## src/rtl/spi_master.sv

```systemverilog
// SPI master: one 8-bit, MSB-first, mode-0 full-duplex frame per start request.
// SS/SCK/MOSI and all status outputs come straight from flops; MISO is
// double-flop synchronised before it is shifted into the receive register.
module spi_master #(
  parameter int HALF_PERIOD = 8
) (
  input  logic       clk,
  input  logic       rst,
  input  logic       start,
  input  logic [7:0] tx_data,
  input  logic       MISO,
  output logic       busy,
  output logic       done,
  output logic [7:0] rx_data,
  output logic       SS,
  output logic       SCK,
  output logic       MOSI
);

  typedef enum logic [2:0] {
    S_IDLE,
    S_LEAD,
    S_HIGH,
    S_LOW,
    S_TRAIL,
    S_GAP
  } state_t;

  // Divider terminal count: every timed state lasts HALF_PERIOD cycles.
  localparam logic [7:0] DIV_LAST = 8'(HALF_PERIOD - 1);

  state_t     r_state, w_state_next;
  logic [7:0] r_div, w_div_next;
  logic [2:0] r_bit, w_bit_next;
  logic [7:0] r_tx, w_tx_next;
  logic [7:0] r_rx, w_rx_next;
  logic [7:0] r_rx_data, w_rx_data_next;
  logic       r_ss, w_ss_next;
  logic       r_sck, w_sck_next;
  logic       r_busy, w_busy_next;
  logic       r_done, w_done_next;
  logic       r_miso_meta, r_miso_sync;
  logic       w_div_end;

  assign w_div_end = (r_div == DIV_LAST);

  // MOSI is the MSB of the tx shift register; it is cleared on entering GAP.
  assign SS      = r_ss;
  assign SCK     = r_sck;
  assign MOSI    = r_tx[7];
  assign busy    = r_busy;
  assign done    = r_done;
  assign rx_data = r_rx_data;

  // Two-flop synchroniser for the asynchronous MISO pin.
  always_ff @(posedge clk or negedge rst) begin
    if (!rst) begin
      r_miso_meta <= 1'b0;
      r_miso_sync <= 1'b0;
    end else begin
      r_miso_meta <= MISO;
      r_miso_sync <= r_miso_meta;
    end
  end

  // State, counters, shift registers and registered outputs.
  always_ff @(posedge clk or negedge rst) begin
    if (!rst) begin
      r_state   <= S_IDLE;
      r_div     <= 8'd0;
      r_bit     <= 3'd0;
      r_tx      <= 8'd0;
      r_rx      <= 8'd0;
      r_rx_data <= 8'd0;
      r_ss      <= 1'b1;
      r_sck     <= 1'b0;
      r_busy    <= 1'b0;
      r_done    <= 1'b0;
    end else begin
      r_state   <= w_state_next;
      r_div     <= w_div_next;
      r_bit     <= w_bit_next;
      r_tx      <= w_tx_next;
      r_rx      <= w_rx_next;
      r_rx_data <= w_rx_data_next;
      r_ss      <= w_ss_next;
      r_sck     <= w_sck_next;
      r_busy    <= w_busy_next;
      r_done    <= w_done_next;
    end
  end

  // Next-state and next-output logic; outputs change only on state entry.
  always_comb begin
    w_state_next   = r_state;
    w_div_next     = r_div + 8'd1;
    w_bit_next     = r_bit;
    w_tx_next      = r_tx;
    w_rx_next      = r_rx;
    w_rx_data_next = r_rx_data;
    w_ss_next      = r_ss;
    w_sck_next     = r_sck;
    w_busy_next    = r_busy;
    w_done_next    = 1'b0;

    case (r_state)
      S_IDLE: begin
        w_div_next = 8'd0;
        if (start) begin
          w_state_next = S_LEAD;
          w_tx_next    = tx_data;
          w_bit_next   = 3'd0;
          w_ss_next    = 1'b0;
          w_busy_next  = 1'b1;
        end
      end
      S_LEAD, S_LOW: begin
        if (w_div_end) begin
          // Rising edge: sample the synchronised MISO into the rx LSB.
          w_state_next = S_HIGH;
          w_div_next   = 8'd0;
          w_sck_next   = 1'b1;
          w_rx_next    = {r_rx[6:0], r_miso_sync};
        end
      end
      S_HIGH: begin
        if (w_div_end) begin
          w_div_next = 8'd0;
          w_sck_next = 1'b0;
          if (r_bit == 3'd7) begin
            // Last falling edge: MOSI keeps bit 0 through TRAIL.
            w_state_next = S_TRAIL;
          end else begin
            w_state_next = S_LOW;
            w_bit_next   = r_bit + 3'd1;
            w_tx_next    = {r_tx[6:0], 1'b0};
          end
        end
      end
      S_TRAIL: begin
        if (w_div_end) begin
          w_state_next   = S_GAP;
          w_div_next     = 8'd0;
          w_ss_next      = 1'b1;
          w_tx_next      = 8'd0;
          w_done_next    = 1'b1;
          w_rx_data_next = r_rx;
        end
      end
      S_GAP: begin
        if (w_div_end) begin
          w_state_next = S_IDLE;
          w_div_next   = 8'd0;
          w_busy_next  = 1'b0;
        end
      end
      default: begin
        w_state_next = S_IDLE;
        w_div_next   = 8'd0;
      end
    endcase
  end

endmodule

```

## config.mk

```make
export PLATFORM = asap7
export DESIGN_NAME = spi_master
export DESIGN_NICKNAME = d
export VERILOG_FILES = /design/src/rtl/spi_master.sv
export SDC_FILE = /design/constraint.sdc
export NUM_CORES = 1
export LEC_CHECK = 0
export BUFFER_PORTS_ARGS = -buffer_cell BUFx4_ASAP7_75t_R
export CAP_MARGIN = 10
export CORE_UTILIZATION = 40
export CORNER = TC
export DETAILED_ROUTE_END_ITERATION = 6
export PLACE_DENSITY = 0.67
export SYNTH_ARGS = -nofsm -noshare
export SYNTH_HDL_FRONTEND = slang
export SYNTH_SLANG_ARGS = --single-unit
```

## constraint.sdc

```tcl
# times in ps, capacitances in fF
create_clock -name clk -period 390 [get_ports clk]
set_clock_uncertainty 10 [all_clocks]
set_input_delay 78 -clock clk [delete_from_list [all_inputs] [get_ports clk]]
set_output_delay 78 -clock clk [all_outputs]
set_load 10 [all_outputs]
```

Word-level counts from Yosys, hierarchy flattened --
Index checks and enable logic that the tools add are counted. W data, S select, Z words.
Cells by class: add/subtract/negate cells 2, eq/ne operators 13, multiplexer cells 27, reduce and logical (&&, ||, !) cells 16
Operators with widths (count):
- $mux W8 | 6
- $mux W3 | 9
- $pmux W8 S3 | 1
- $pmux W3 S5 | 1
- $ne A2 B2 Y1 const B | 6
- $reduce_and A5 Y1 | 2
- $eq A3 B3 Y1 const B | 3
- $reduce_and A3 Y1 | 3
- $add A8 B1 Y8 const B | 1
- $eq A8 B3 Y1 const B | 1
- $reduce_bool A2 Y1 | 4
- $eq A3 B2 Y1 const B | 2
- $mux W1 | 6
- $pmux W1 S2 | 3
- $pmux W3 S2 | 1
- $reduce_or A5 Y1 | 1
- $reduce_and A2 Y1 | 2
- $reduce_and A4 Y1 | 1
- $add A3 B1 Y3 const B | 1
- $eq A3 B1 Y1 const B | 1
- $logic_not A3 Y1 | 1
- $reduce_bool A3 Y1 | 1
- $reduce_or A2 Y1 | 1
Storage, ports and cells: word-level logic and storage cells 70, register bits after elaboration 44, output and inout port bits 13

Depth between registers and ports, before layout --
Gate-level depths: netlist of the first run.
depth after elaboration 4, depth in mapped cells 7

Least setup slack after synthesis of the first run --
No wires, ideal clock.
kind register -> register, from reg r_div[0], to reg r_tx[5], slack 102.9 ps, stages on the path, launching flop included 8, library setup time 26.6 ps, arrival time 250.5 ps, period minus slack after synthesis 287.1 ps, path through DFFASRHQNx1 > NOR3x2 > AND3x2 > BUFx6f > OAI21x1 > BUFx6f > AOI221x1 > AOI21x1
On the way: cells in the longest elaborated chain, start to end 3, elaborated cells on any way between the ends 4, those cells by class eq/ne: 3; reduce/logical: 1
Ends and longest elaborated chain:
- start: declaration | line 33 | logic [7:0] r_div, w_div_next;
- start signal: assignment | line 81 | r_div <= w_div_next;
- $eq A8 B3 Y1 * | line 45 | assign w_div_end = (r_div == DIV_LAST);
- $ne A2 B2 Y1 (no line)
- $reduce_and A5 Y1 (no line) *
- end signal: assignment | line 83 | r_tx <= w_tx_next;
- end: declaration | line 35 | logic [7:0] r_tx, w_tx_next;
Mark *: on every way between the ends. The rest lies on a longest branch, timed or not. A chain may end at the register's enable or synchronous reset.

Worst setup path after layout of the first run --
from reg r_div[0], to reg r_tx[6]
Same word-level chain as after synthesis.

==> summary.txt, run 1 <==
number of H-tree branching levels: 2
HP Class: in2reg
Worst Setup SP: r_div[0]
worst endpoint data arrival time: 359 ps
Worst IR Drop VDD: 1610 uV
run status: finished clean
aggregate global-route resource usage: 0.0484
register-to-register setup slack: 57 ps
Iteration-0 DRC Markers: 71
cell-by-cell trace of the critical path: NOR3x2 -> AND3x2 -> OAI21x1 -> AOI221x1 -> AOI21x1
Syn Std Cell Area: 31.4 sq um
Synth cell types: 31
Routed Antenna Nets: 0
top cell types by occurrence after synthesis: DFFASRHQNx1_ASAP7_75t_R, INVx1_ASAP7_75t_R, AOI21x1_ASAP7_75t_R
multi-input logic area: 12.1 sq um
layout net count: 270
leakage power: 28.5 nW
sequential cell area: 16.7 sq um
Crit Path Class: reg2reg
highest metal layer used by the detailed router: M5
power density cells: 4330 mW/mm^2
post-detailed-placement half-perimeter wirelength: 315 um
number of instances in the synthesized netlist: 193
CP endpoint kind: flip-flop
Final min period: 333 ps
full die area: 118 sq um
count of buffers added by post-CTS timing repair for setup: 0
sum of routed wire segments on M2: 188 um
detail-routed net length per standard cell: 1.36 um
ratio of cells with drive above 1 in the final layout: 0.263
number of antenna diodes: 0
leading post-synthesis cells by cell area: DFFASRHQNx1_ASAP7_75t_R, AOI21x1_ASAP7_75t_R, AOI221x1_ASAP7_75t_R
count of input and output buffers: 24
top-count cell post-synth: DFFASRHQNx1_ASAP7_75t_R
worst r2r path cells: 5
TritonCTS clock tree: done
delay of the slowest cell on the worst path: 90 ps
top flip-flop cell by instance count after synthesis: DFFASRHQNx1_ASAP7_75t_R
DR vias: 1859
CTS Buffer Depth: 2
max_cap viols: 0
final RePlAce weighted congestion: 0.498
fraction of registers with async set/reset: 1.00
post-CTS sizing: 0
crit path capture: r_tx[6]
Area growth syn-to-layout: 18.4%
number of ports placed on the die boundary: 25
fraction of the cycle the final worst path needs: 0.854
wire length reported by the detailed router: 438 um
Root Buffer: BUFx2_ASAP7_75t_R
via density per instance: 5.76
row count: 32
area of the placeable core: 76.0 sq um
vias in the first global route: 1726
Synth area leader: DFFASRHQNx1_ASAP7_75t_R
overflow left after global routing: 0
largest net degree at the start of global routing: 45
M4 layer wire length in the routed design: 25 um
hold violation count in the final report: 0
slowest cell on the critical path: DFFASRHQNx1_ASAP7_75t_R
launch instance of the worst register-to-register path: r_div[0]
final max-slew violation count: 0
Worst Path Required: 416 ps
total DRC errors in the routed layout: 0
unrepaired setup endpoints after global routing: false
TritonRoute pass-1 iters: 2
Final Instance Area: 37.1 sq um
Synth Register Bits: 44
TritonCTS sink count: 44
CTS Hold Buffers Added: 0
clock latency reported for the late side of the worst-skew pair: 57 ps
die height: 10.9 um
first-pass GRT wire length: 761 um
R2R Path End: r_tx[6]
slew at the pin closest to its max-slew limit: 152 ps
share of the synthesized area in the top cell type: 0.532
# fillers: 402
final sum of negative setup slack: 0 ps
headroom to the max-slew limit: 0.525
crit path max fanout: 16
post-placement cell area: 36.5 sq um
kind of start point of the critical path: flip-flop
setup-violating endpoint count in the final report: 0
M3 Routed Length: 203 um
average cell area after synthesis: 0.163 sq um
Highest Clock Rate: 3.00 GHz
initial core utilization: 0.413
portion of the post-synthesis area used by sequential elements: 0.532
TritonCTS Buffers: 5
clock-pin slew reported for the worst setup and hold paths after clock tree synthesis: 44 ps
die width: 10.9 um
Synth Warn #: 1
[critical path, delay by kind of cell (launching register included)]
| kind | cells | cell delay [ps] |
|---|---|---|
| AO/OA/AOI/OAI | 3 | 141 |
| flip-flops | 1 | 90 |
| AND/OR/NAND/NOR | 2 | 68 |
[cell type report]
class,count,share of cell area
multi-input cells,107,0.326
tie cells,44,0.0518
clock buffers,5,0.00981
repair buffers,26,0.0706
flip-flops and latches,44,0.449
inverters,30,0.0353
clock inverters,3,0.00746
well taps,64,0.0502
[sequential cells by signal, indices dropped and copies added (netlist names)]
register     cells
SCK              1
rx_data          8
busy             1
done             1
SS               1
r_div            8
r_state          3
r_miso_meta      1
r_tx             8
r_rx             8
r_miso_sync      1
r_bit            3
[metal layers]
metal,track usage,vias up
M1,-,721
M2,0.114,1050
M3,0.0890,68
M4,0.0167,20
M5,0.0191,0
M6,0,0
M7,0,-
[through the flow]
| stage | hold WS, ps | util | total power, mW | setup slack [ps] | cells |
|---|---|---|---|---|---|
| floorplan | 36.6 | - | 0.0939 | 103 | 236 |
| global placement | 37.3 | 0.480 | 0.0997 | 69.1 | 315 |
| detailed placement | 37.3 | 0.480 | 0.0997 | 64.3 | 315 |
| CTS | 9.41 | 0.488 | 0.162 | 56.5 | 323 |
| global route | 4.85 | 0.488 | 0.167 | 40.1 | 323 |
| finish | 10.1 | 0.488 | 0.161 | 56.9 | 323 |
[worst min path at each step]
| stage | cells past startpoint | from | slack, ps | to |
|---|---|---|---|---|
| after CTS | 1 | MISO | 9 | r_miso_meta |
| after detailed placement | 1 | r_miso_meta | 37 | r_miso_sync |
| after global routing | 1 | MISO | 5 | r_miso_meta |
| final | 1 | MISO | 10 | r_miso_meta |
| after global placement | 1 | r_miso_meta | 37 | r_miso_sync |
| after floorplan | 1 | r_miso_meta | 37 | r_miso_sync |
[where the power goes]
part	internal (mW)	switching, mW	leakage [nW]	total, mW
clock	0.0174	0.0472	0.674	0.0646
sequential	0.0860	0.000650	7.13	0.0866
combinational	0.00316	0.00655	20.7	0.00972
total	0.107	0.0544	28.5	0.161
[cell usage in the layout, fill, tap and decap left out, types with 7 or more instances in the layout]
cell	Yosys	routed
INVx1_ASAP7_75t_R	30	30
OA21x2_ASAP7_75t_R	9	9
NAND2x1_ASAP7_75t_R	14	14
AND2x2_ASAP7_75t_R	13	13
BUFx4_ASAP7_75t_R	0	24
AOI221x1_ASAP7_75t_R	7	7
AND3x1_ASAP7_75t_R	7	7
DFFASRHQNx1_ASAP7_75t_R	44	44
OR3x1_ASAP7_75t_R	7	7
TIEHIx1_ASAP7_75t_R	1	44
AOI21x1_ASAP7_75t_R	17	17
[kinds of logic after synthesis]
kind of cell,after synthesis,synth area share
AND/OR/NAND/NOR,55,0.170
flip-flops,44,0.532
XOR/XNOR,3,0.0158
buffers and inverters,41,0.0813
AO/OA/AOI/OAI,49,0.200
other,1,0.00139
(Power assumes the default switching activity.)
==> inputs of run 2 (changes only) <==
- MAX_ROUTING_LAYER: not set -> M5
==> run 2 against run 1 <==
Net effect: fmax decreased by 1.0%; cell area unchanged; sequential power about the same; via count decreased by 2.6%; largest cell class unchanged.
==> summary.txt, run 2 (same netlist as run 1, synthesis figures left out) <==
run status: finished clean
leakage power: 28.5 nW
Area growth syn-to-layout: 18.4%
post-CTS sizing: 0
via density per instance: 5.60
launch instance of the worst register-to-register path: r_state[2]
# fillers: 420
multi-input logic area: 12.1 sq um
max_cap viols: 0
first-pass GRT wire length: 753 um
die width: 10.9 um
full die area: 118 sq um
post-detailed-placement half-perimeter wirelength: 312 um
initial core utilization: 0.413
net switching fraction of the power: 0.334
count of cells along the worst hold path: 1
hold violation count in the final report: 0
sequential cell area: 16.7 sq um
Worst Path Required: 416 ps
Root Buffer: BUFx2_ASAP7_75t_R
Clock power frac: 0.398
HP Start: MISO
Routed Antenna Nets: 0
DR vias: 1810
row count: 32
Crit Path Class: reg2reg
aggregate global-route resource usage: 0.0622
worst endpoint data arrival time: 362 ps
largest net degree at the start of global routing: 45
slew at the pin closest to its max-slew limit: 155 ps
final sum of negative setup slack: 0 ps
count of buffers added by post-CTS timing repair for setup: 0
clock-pin slew reported for the worst setup and hold paths after clock tree synthesis: 43 ps
kind of start point of the critical path: flip-flop
setup-violating endpoint count in the final report: 0
final max-slew violation count: 0
TritonCTS clock tree: done
CTS Buffer Depth: 2
TritonCTS sink count: 44
die height: 10.9 um
commonest cells after routing, fill and taps aside: DFFASRHQNx1_ASAP7_75t_R, TIEHIx1_ASAP7_75t_R, INVx1_ASAP7_75t_R
register-to-register setup slack: 54 ps
wire length reported by the detailed router: 432 um
final RePlAce weighted congestion: 0.513
overflow left after global routing: 0
unrepaired setup endpoints after global routing: false
area of the placeable core: 76.0 sq um
TritonRoute pass-1 iters: 3
clock latency reported for the late side of the worst-skew pair: 57 ps
P_int: 106 uW
Highest Clock Rate: 2.97 GHz
Worst IR Drop VDD: 1420 uV
power density cells: 4310 mW/mm^2
power share of the combinational group: 0.061
R2R Path End: r_tx[6]
CP endpoint kind: flip-flop
detail-routed net length per standard cell: 1.34 um
number of antenna diodes: 0
fraction of the cycle the final worst path needs: 0.863
ratio of cells with drive above 1 in the final layout: 0.263
number of H-tree branching levels: 2
crit path max fanout: 16
layout net count: 270
vias in the first global route: 1726
CTS Hold Buffers Added: 0
headroom to the max-slew limit: 0.516
number of ports placed on the die boundary: 25
Seq pwr share: 0.541
HP Class: in2reg
worst r2r path cells: 5
total DRC errors in the routed layout: 0
TritonCTS Buffers: 5
sink of the worst hold path: r_miso_meta
count of input and output buffers: 24
Final min period: 336 ps
Iteration-0 DRC Markers: 29
net load switching power: 53.5 uW
worst hold margin: 11.1 ps
run 2: cell counts in the layout (fill, tap and decap cells not counted):
Identical to the previous run, type by type.
run 2: worst max path at each step:
stage | start | end | slack, ps
final | r_state[2] | r_tx[6] | 54
after global routing | r_div[0] | r_tx[3] | 42
after CTS | r_div[0] | r_tx[6] | 57
after detailed placement | r_state[2] | r_tx[6] | 64
after global placement | r_state[2] | r_tx[3] | 69
after floorplan | r_div[0] | r_tx[5] | 103
run 2: critical path: stages (launching register included):
cell                     delay (ps)
DFFASRHQNx1_ASAP7_75t_R          95
XOR2x1_ASAP7_75t_R               37
NAND2x2_ASAP7_75t_R              26
OAI21x1_ASAP7_75t_R              80
AOI221x1_ASAP7_75t_R             43
AOI21x1_ASAP7_75t_R              20
run 2: metal layers:
layer | vias to the layer above | track usage | wire [um]
M1 | 721 | - | -
M2 | 1008 | 0.111 | 186
M3 | 59 | 0.0895 | 202
M4 | 22 | 0.0154 | 23
M5 | 0 | 0.0188 | 19
M6 | 0 | - | 0
M7 | - | - | 0
run 2: power groups by stage:
stage	Clock, mW	Combinational [mW]	Sequential, mW
after CTS	0.0659	0.00972	0.0866
after floorplan	0	0.00393	0.0900
final	0.0637	0.00969	0.0866
after global routing	0.0696	0.0105	0.0866
after detailed placement	0	0.00972	0.0900
after global placement	0	0.00972	0.0900
run 2: cell type report:
class	instances	share of cell area
sequential	44	0.449
multi-input combinational	107	0.326
timing repair buffer	26	0.0706
tie	44	0.0518
tap	64	0.0502
inverter	30	0.0353
clock buffer	5	0.00981
clock inverter	3	0.00746
run 2: metrics by stage:
| step | power (mW) | worst slack, ps | instance area (sq um) | std cells | util |
|---|---|---|---|---|---|
| 2_1_floorplan | 0.0939 | 103 | 33.3 | 236 | - |
| 3_3_place_gp | 0.0997 | 69.1 | 36.5 | 315 | 0.480 |
| 3_5_place_dp | 0.0997 | 63.9 | 36.5 | 315 | 0.480 |
| 4_1_cts | 0.162 | 57.1 | 37.1 | 323 | 0.488 |
| 5_1_grt | 0.167 | 42.3 | 37.1 | 323 | 0.488 |
| 6_report | 0.160 | 53.5 | 37.1 | 323 | 0.488 |
==> inputs of run 3 (changes only) <==
--- a/config.mk
+++ b/config.mk
@@ -12,5 +12,6 @@
 export DETAILED_ROUTE_END_ITERATION = 6
 export MAX_ROUTING_LAYER = M5
-export PLACE_DENSITY = 0.67
+export PLACE_DENSITY = 0.69
+export SETUP_SLACK_MARGIN = 15.0
 export SYNTH_ARGS = -nofsm -noshare
 export SYNTH_HDL_FRONTEND = slang
==> constraint.sdc (replaced) <==
# times in ps, capacitances in fF
create_clock -name clk -period 300 [get_ports clk]
set_clock_uncertainty 10 [all_clocks]
set_input_delay 60 -clock clk [delete_from_list [all_inputs] [get_ports clk]]
set_output_delay 60 -clock clk [all_outputs]
set_load 2 [all_outputs]
==> run 3 against run 2 <==
Net effect: fmax up 22%; power up 35%; via count up 8.0%; flip-flop and latch count unchanged; critical path type unchanged.
==> summary.txt, run 3 (same netlist as run 1, synthesis figures left out) <==
M3 Routed Length: 230 um
vias in the first global route: 1837
headroom to the max-slew limit: 0.617
final sum of negative setup slack: 0 ps
unrepaired setup endpoints after global routing: false
total DRC errors in the routed layout: 0
worst hold margin: 0.486 ps
slowest cell on the critical path: DFFASRHQNx1_ASAP7_75t_R
TritonCTS sink count: 44
die width: 10.9 um
Iteration-0 DRC Markers: 63
core utilization of the finished layout: 0.514
number of antenna diodes: 0
post-detailed-placement half-perimeter wirelength: 333 um
cell-by-cell trace of the critical path: OR3x1 -> OR4x2 -> OR2x2 -> XOR2x2 -> AND2x2
TritonRoute pass-1 iters: 4
net switching fraction of the power: 0.298
Seq pwr share: 0.521
detail-routed net length per standard cell: 1.35 um
M4 layer wire length in the routed design: 26 um
post-CTS sizing: 0
sum of routed wire segments on M2: 189 um
hold violation count in the final report: 0
initial core utilization: 0.413
R2R Path End: r_div[7]
final RePlAce weighted congestion: 0.533
Crit Path Class: reg2reg
number of ports placed on the die boundary: 25
Root Buffer: BUFx2_ASAP7_75t_R
number of H-tree branching levels: 2
worst r2r path cells: 5
Worst IR Drop VDD: 2040 uV
Final min period: 277 ps
worst endpoint data arrival time: 308 ps
area of the placeable core: 76.0 sq um
clock latency reported for the late side of the worst-skew pair: 55 ps
max_cap viols: 0
final max-slew violation count: 0
P_int: 152 uW
setup-violating endpoint count in the final report: 0
TritonCTS Buffers: 5
overflow left after global routing: 0
crit path max fanout: 3
Highest Clock Rate: 3.61 GHz
register-to-register setup slack: 23 ps
post-route setup slack: 23.1 ps
net load switching power: 64.5 uW
Area growth syn-to-layout: 24.5%
count of input and output buffers: 24
clock-pin slew reported for the worst setup and hold paths after clock tree synthesis: 40 ps
DR vias: 1955
Worst Path Required: 331 ps
commonest cells after routing, fill and taps aside: DFFASRHQNx1_ASAP7_75t_R, TIEHIx1_ASAP7_75t_R, INVx1_ASAP7_75t_R
Final Instance Area: 39.1 sq um
wire length reported by the detailed router: 464 um
die height: 10.9 um
full die area: 118 sq um
via density per instance: 5.70
HP Class: in2async
launch instance of the worst register-to-register path: r_div[2]
leakage power: 33.0 nW
delay of the slowest cell on the worst path: 84 ps
post-placement worst setup slack: 6.22 ps
CTS Buffer Depth: 2
Routed Antenna Nets: 0
kind of start point of the critical path: flip-flop
layout net count: 290
fraction of the cycle the final worst path needs: 0.923
slew at the pin closest to its max-slew limit: 123 ps
Clock power frac: 0.419
power density cells: 5530 mW/mm^2
CP endpoint kind: flip-flop
ratio of cells with drive above 1 in the final layout: 0.315
aggregate global-route resource usage: 0.0657
TritonCTS clock tree: done
first-pass GRT wire length: 797 um
run status: finished clean
row count: 32
power share of the combinational group: 0.060
post-placement cell area: 37.6 sq um
largest net degree at the start of global routing: 45
[run 3: per-stage QoR]
stage	std cells	power [mW]
after detailed placement	327	0.130
after global routing	343	0.223
after CTS	343	0.218
final	343	0.216
after floorplan	236	0.122
after global placement	327	0.130
[run 3: final cells by class]
type                    count  area [sq um]
inverters                  30          1.31
clock inverters             1        0.0729
repair buffers             46          4.48
clock buffers               7         0.642
flip-flops and latches     44          16.7
fillers                   406          37.0
multi-input cells         107          12.1
well taps                  64          1.87
tie cells                  44          1.92
[run 3: power by group through the flow]
stage | logic (mW) | clock network [mW] | registers (mW)
2_1_floorplan | 0.00511 | 0 | 0.117
3_3_place_gp | 0.0127 | 0 | 0.117
3_5_place_dp | 0.0127 | 0 | 0.117
4_1_cts | 0.0129 | 0.0929 | 0.113
5_1_grt | 0.0140 | 0.0968 | 0.113
6_report | 0.0129 | 0.0906 | 0.113
[run 3: worst max path at each step]
stage | start | to | slack (ps) | cells after the start
after floorplan | r_div[0] | r_div[7] | 15 | 5
after global placement | r_state[2] | r_tx[6] | 9 | 5
after detailed placement | r_div[1] | r_tx[4] | 6 | 5
after CTS | r_div[2] | r_div[7] | 22 | 5
after global routing | r_div[1] | r_bit[2] | 16 | 7
final | r_div[2] | r_div[7] | 23 | 5
[run 3: what timing repair did]
| action | in CTS | in global routing |
|---|---|---|
| endpoints found under the hold margin | 1 | 0 |
| hold buffers | 1 | 0 |
| setup buffers | 7 | 0 |
| endpoints found under the setup margin | 9 | 0 |
[run 3: critical path, delay by kind of cell (launching register included)]
family	cells	cell delay, ps
XOR/XNOR	1	32
flip-flops	1	84
AND/OR/NAND/NOR	4	137
[run 3: metal layers]
| layer | GRT usage | share of wire |
|---|---|---|
| M2 | 0.109 | 0.41 |
| M3 | 0.103 | 0.50 |
| M4 | 0.0137 | 0.056 |
| M5 | 0.0208 | 0.039 |
| M6 | - | 0 |
| M7 | - | 0 |
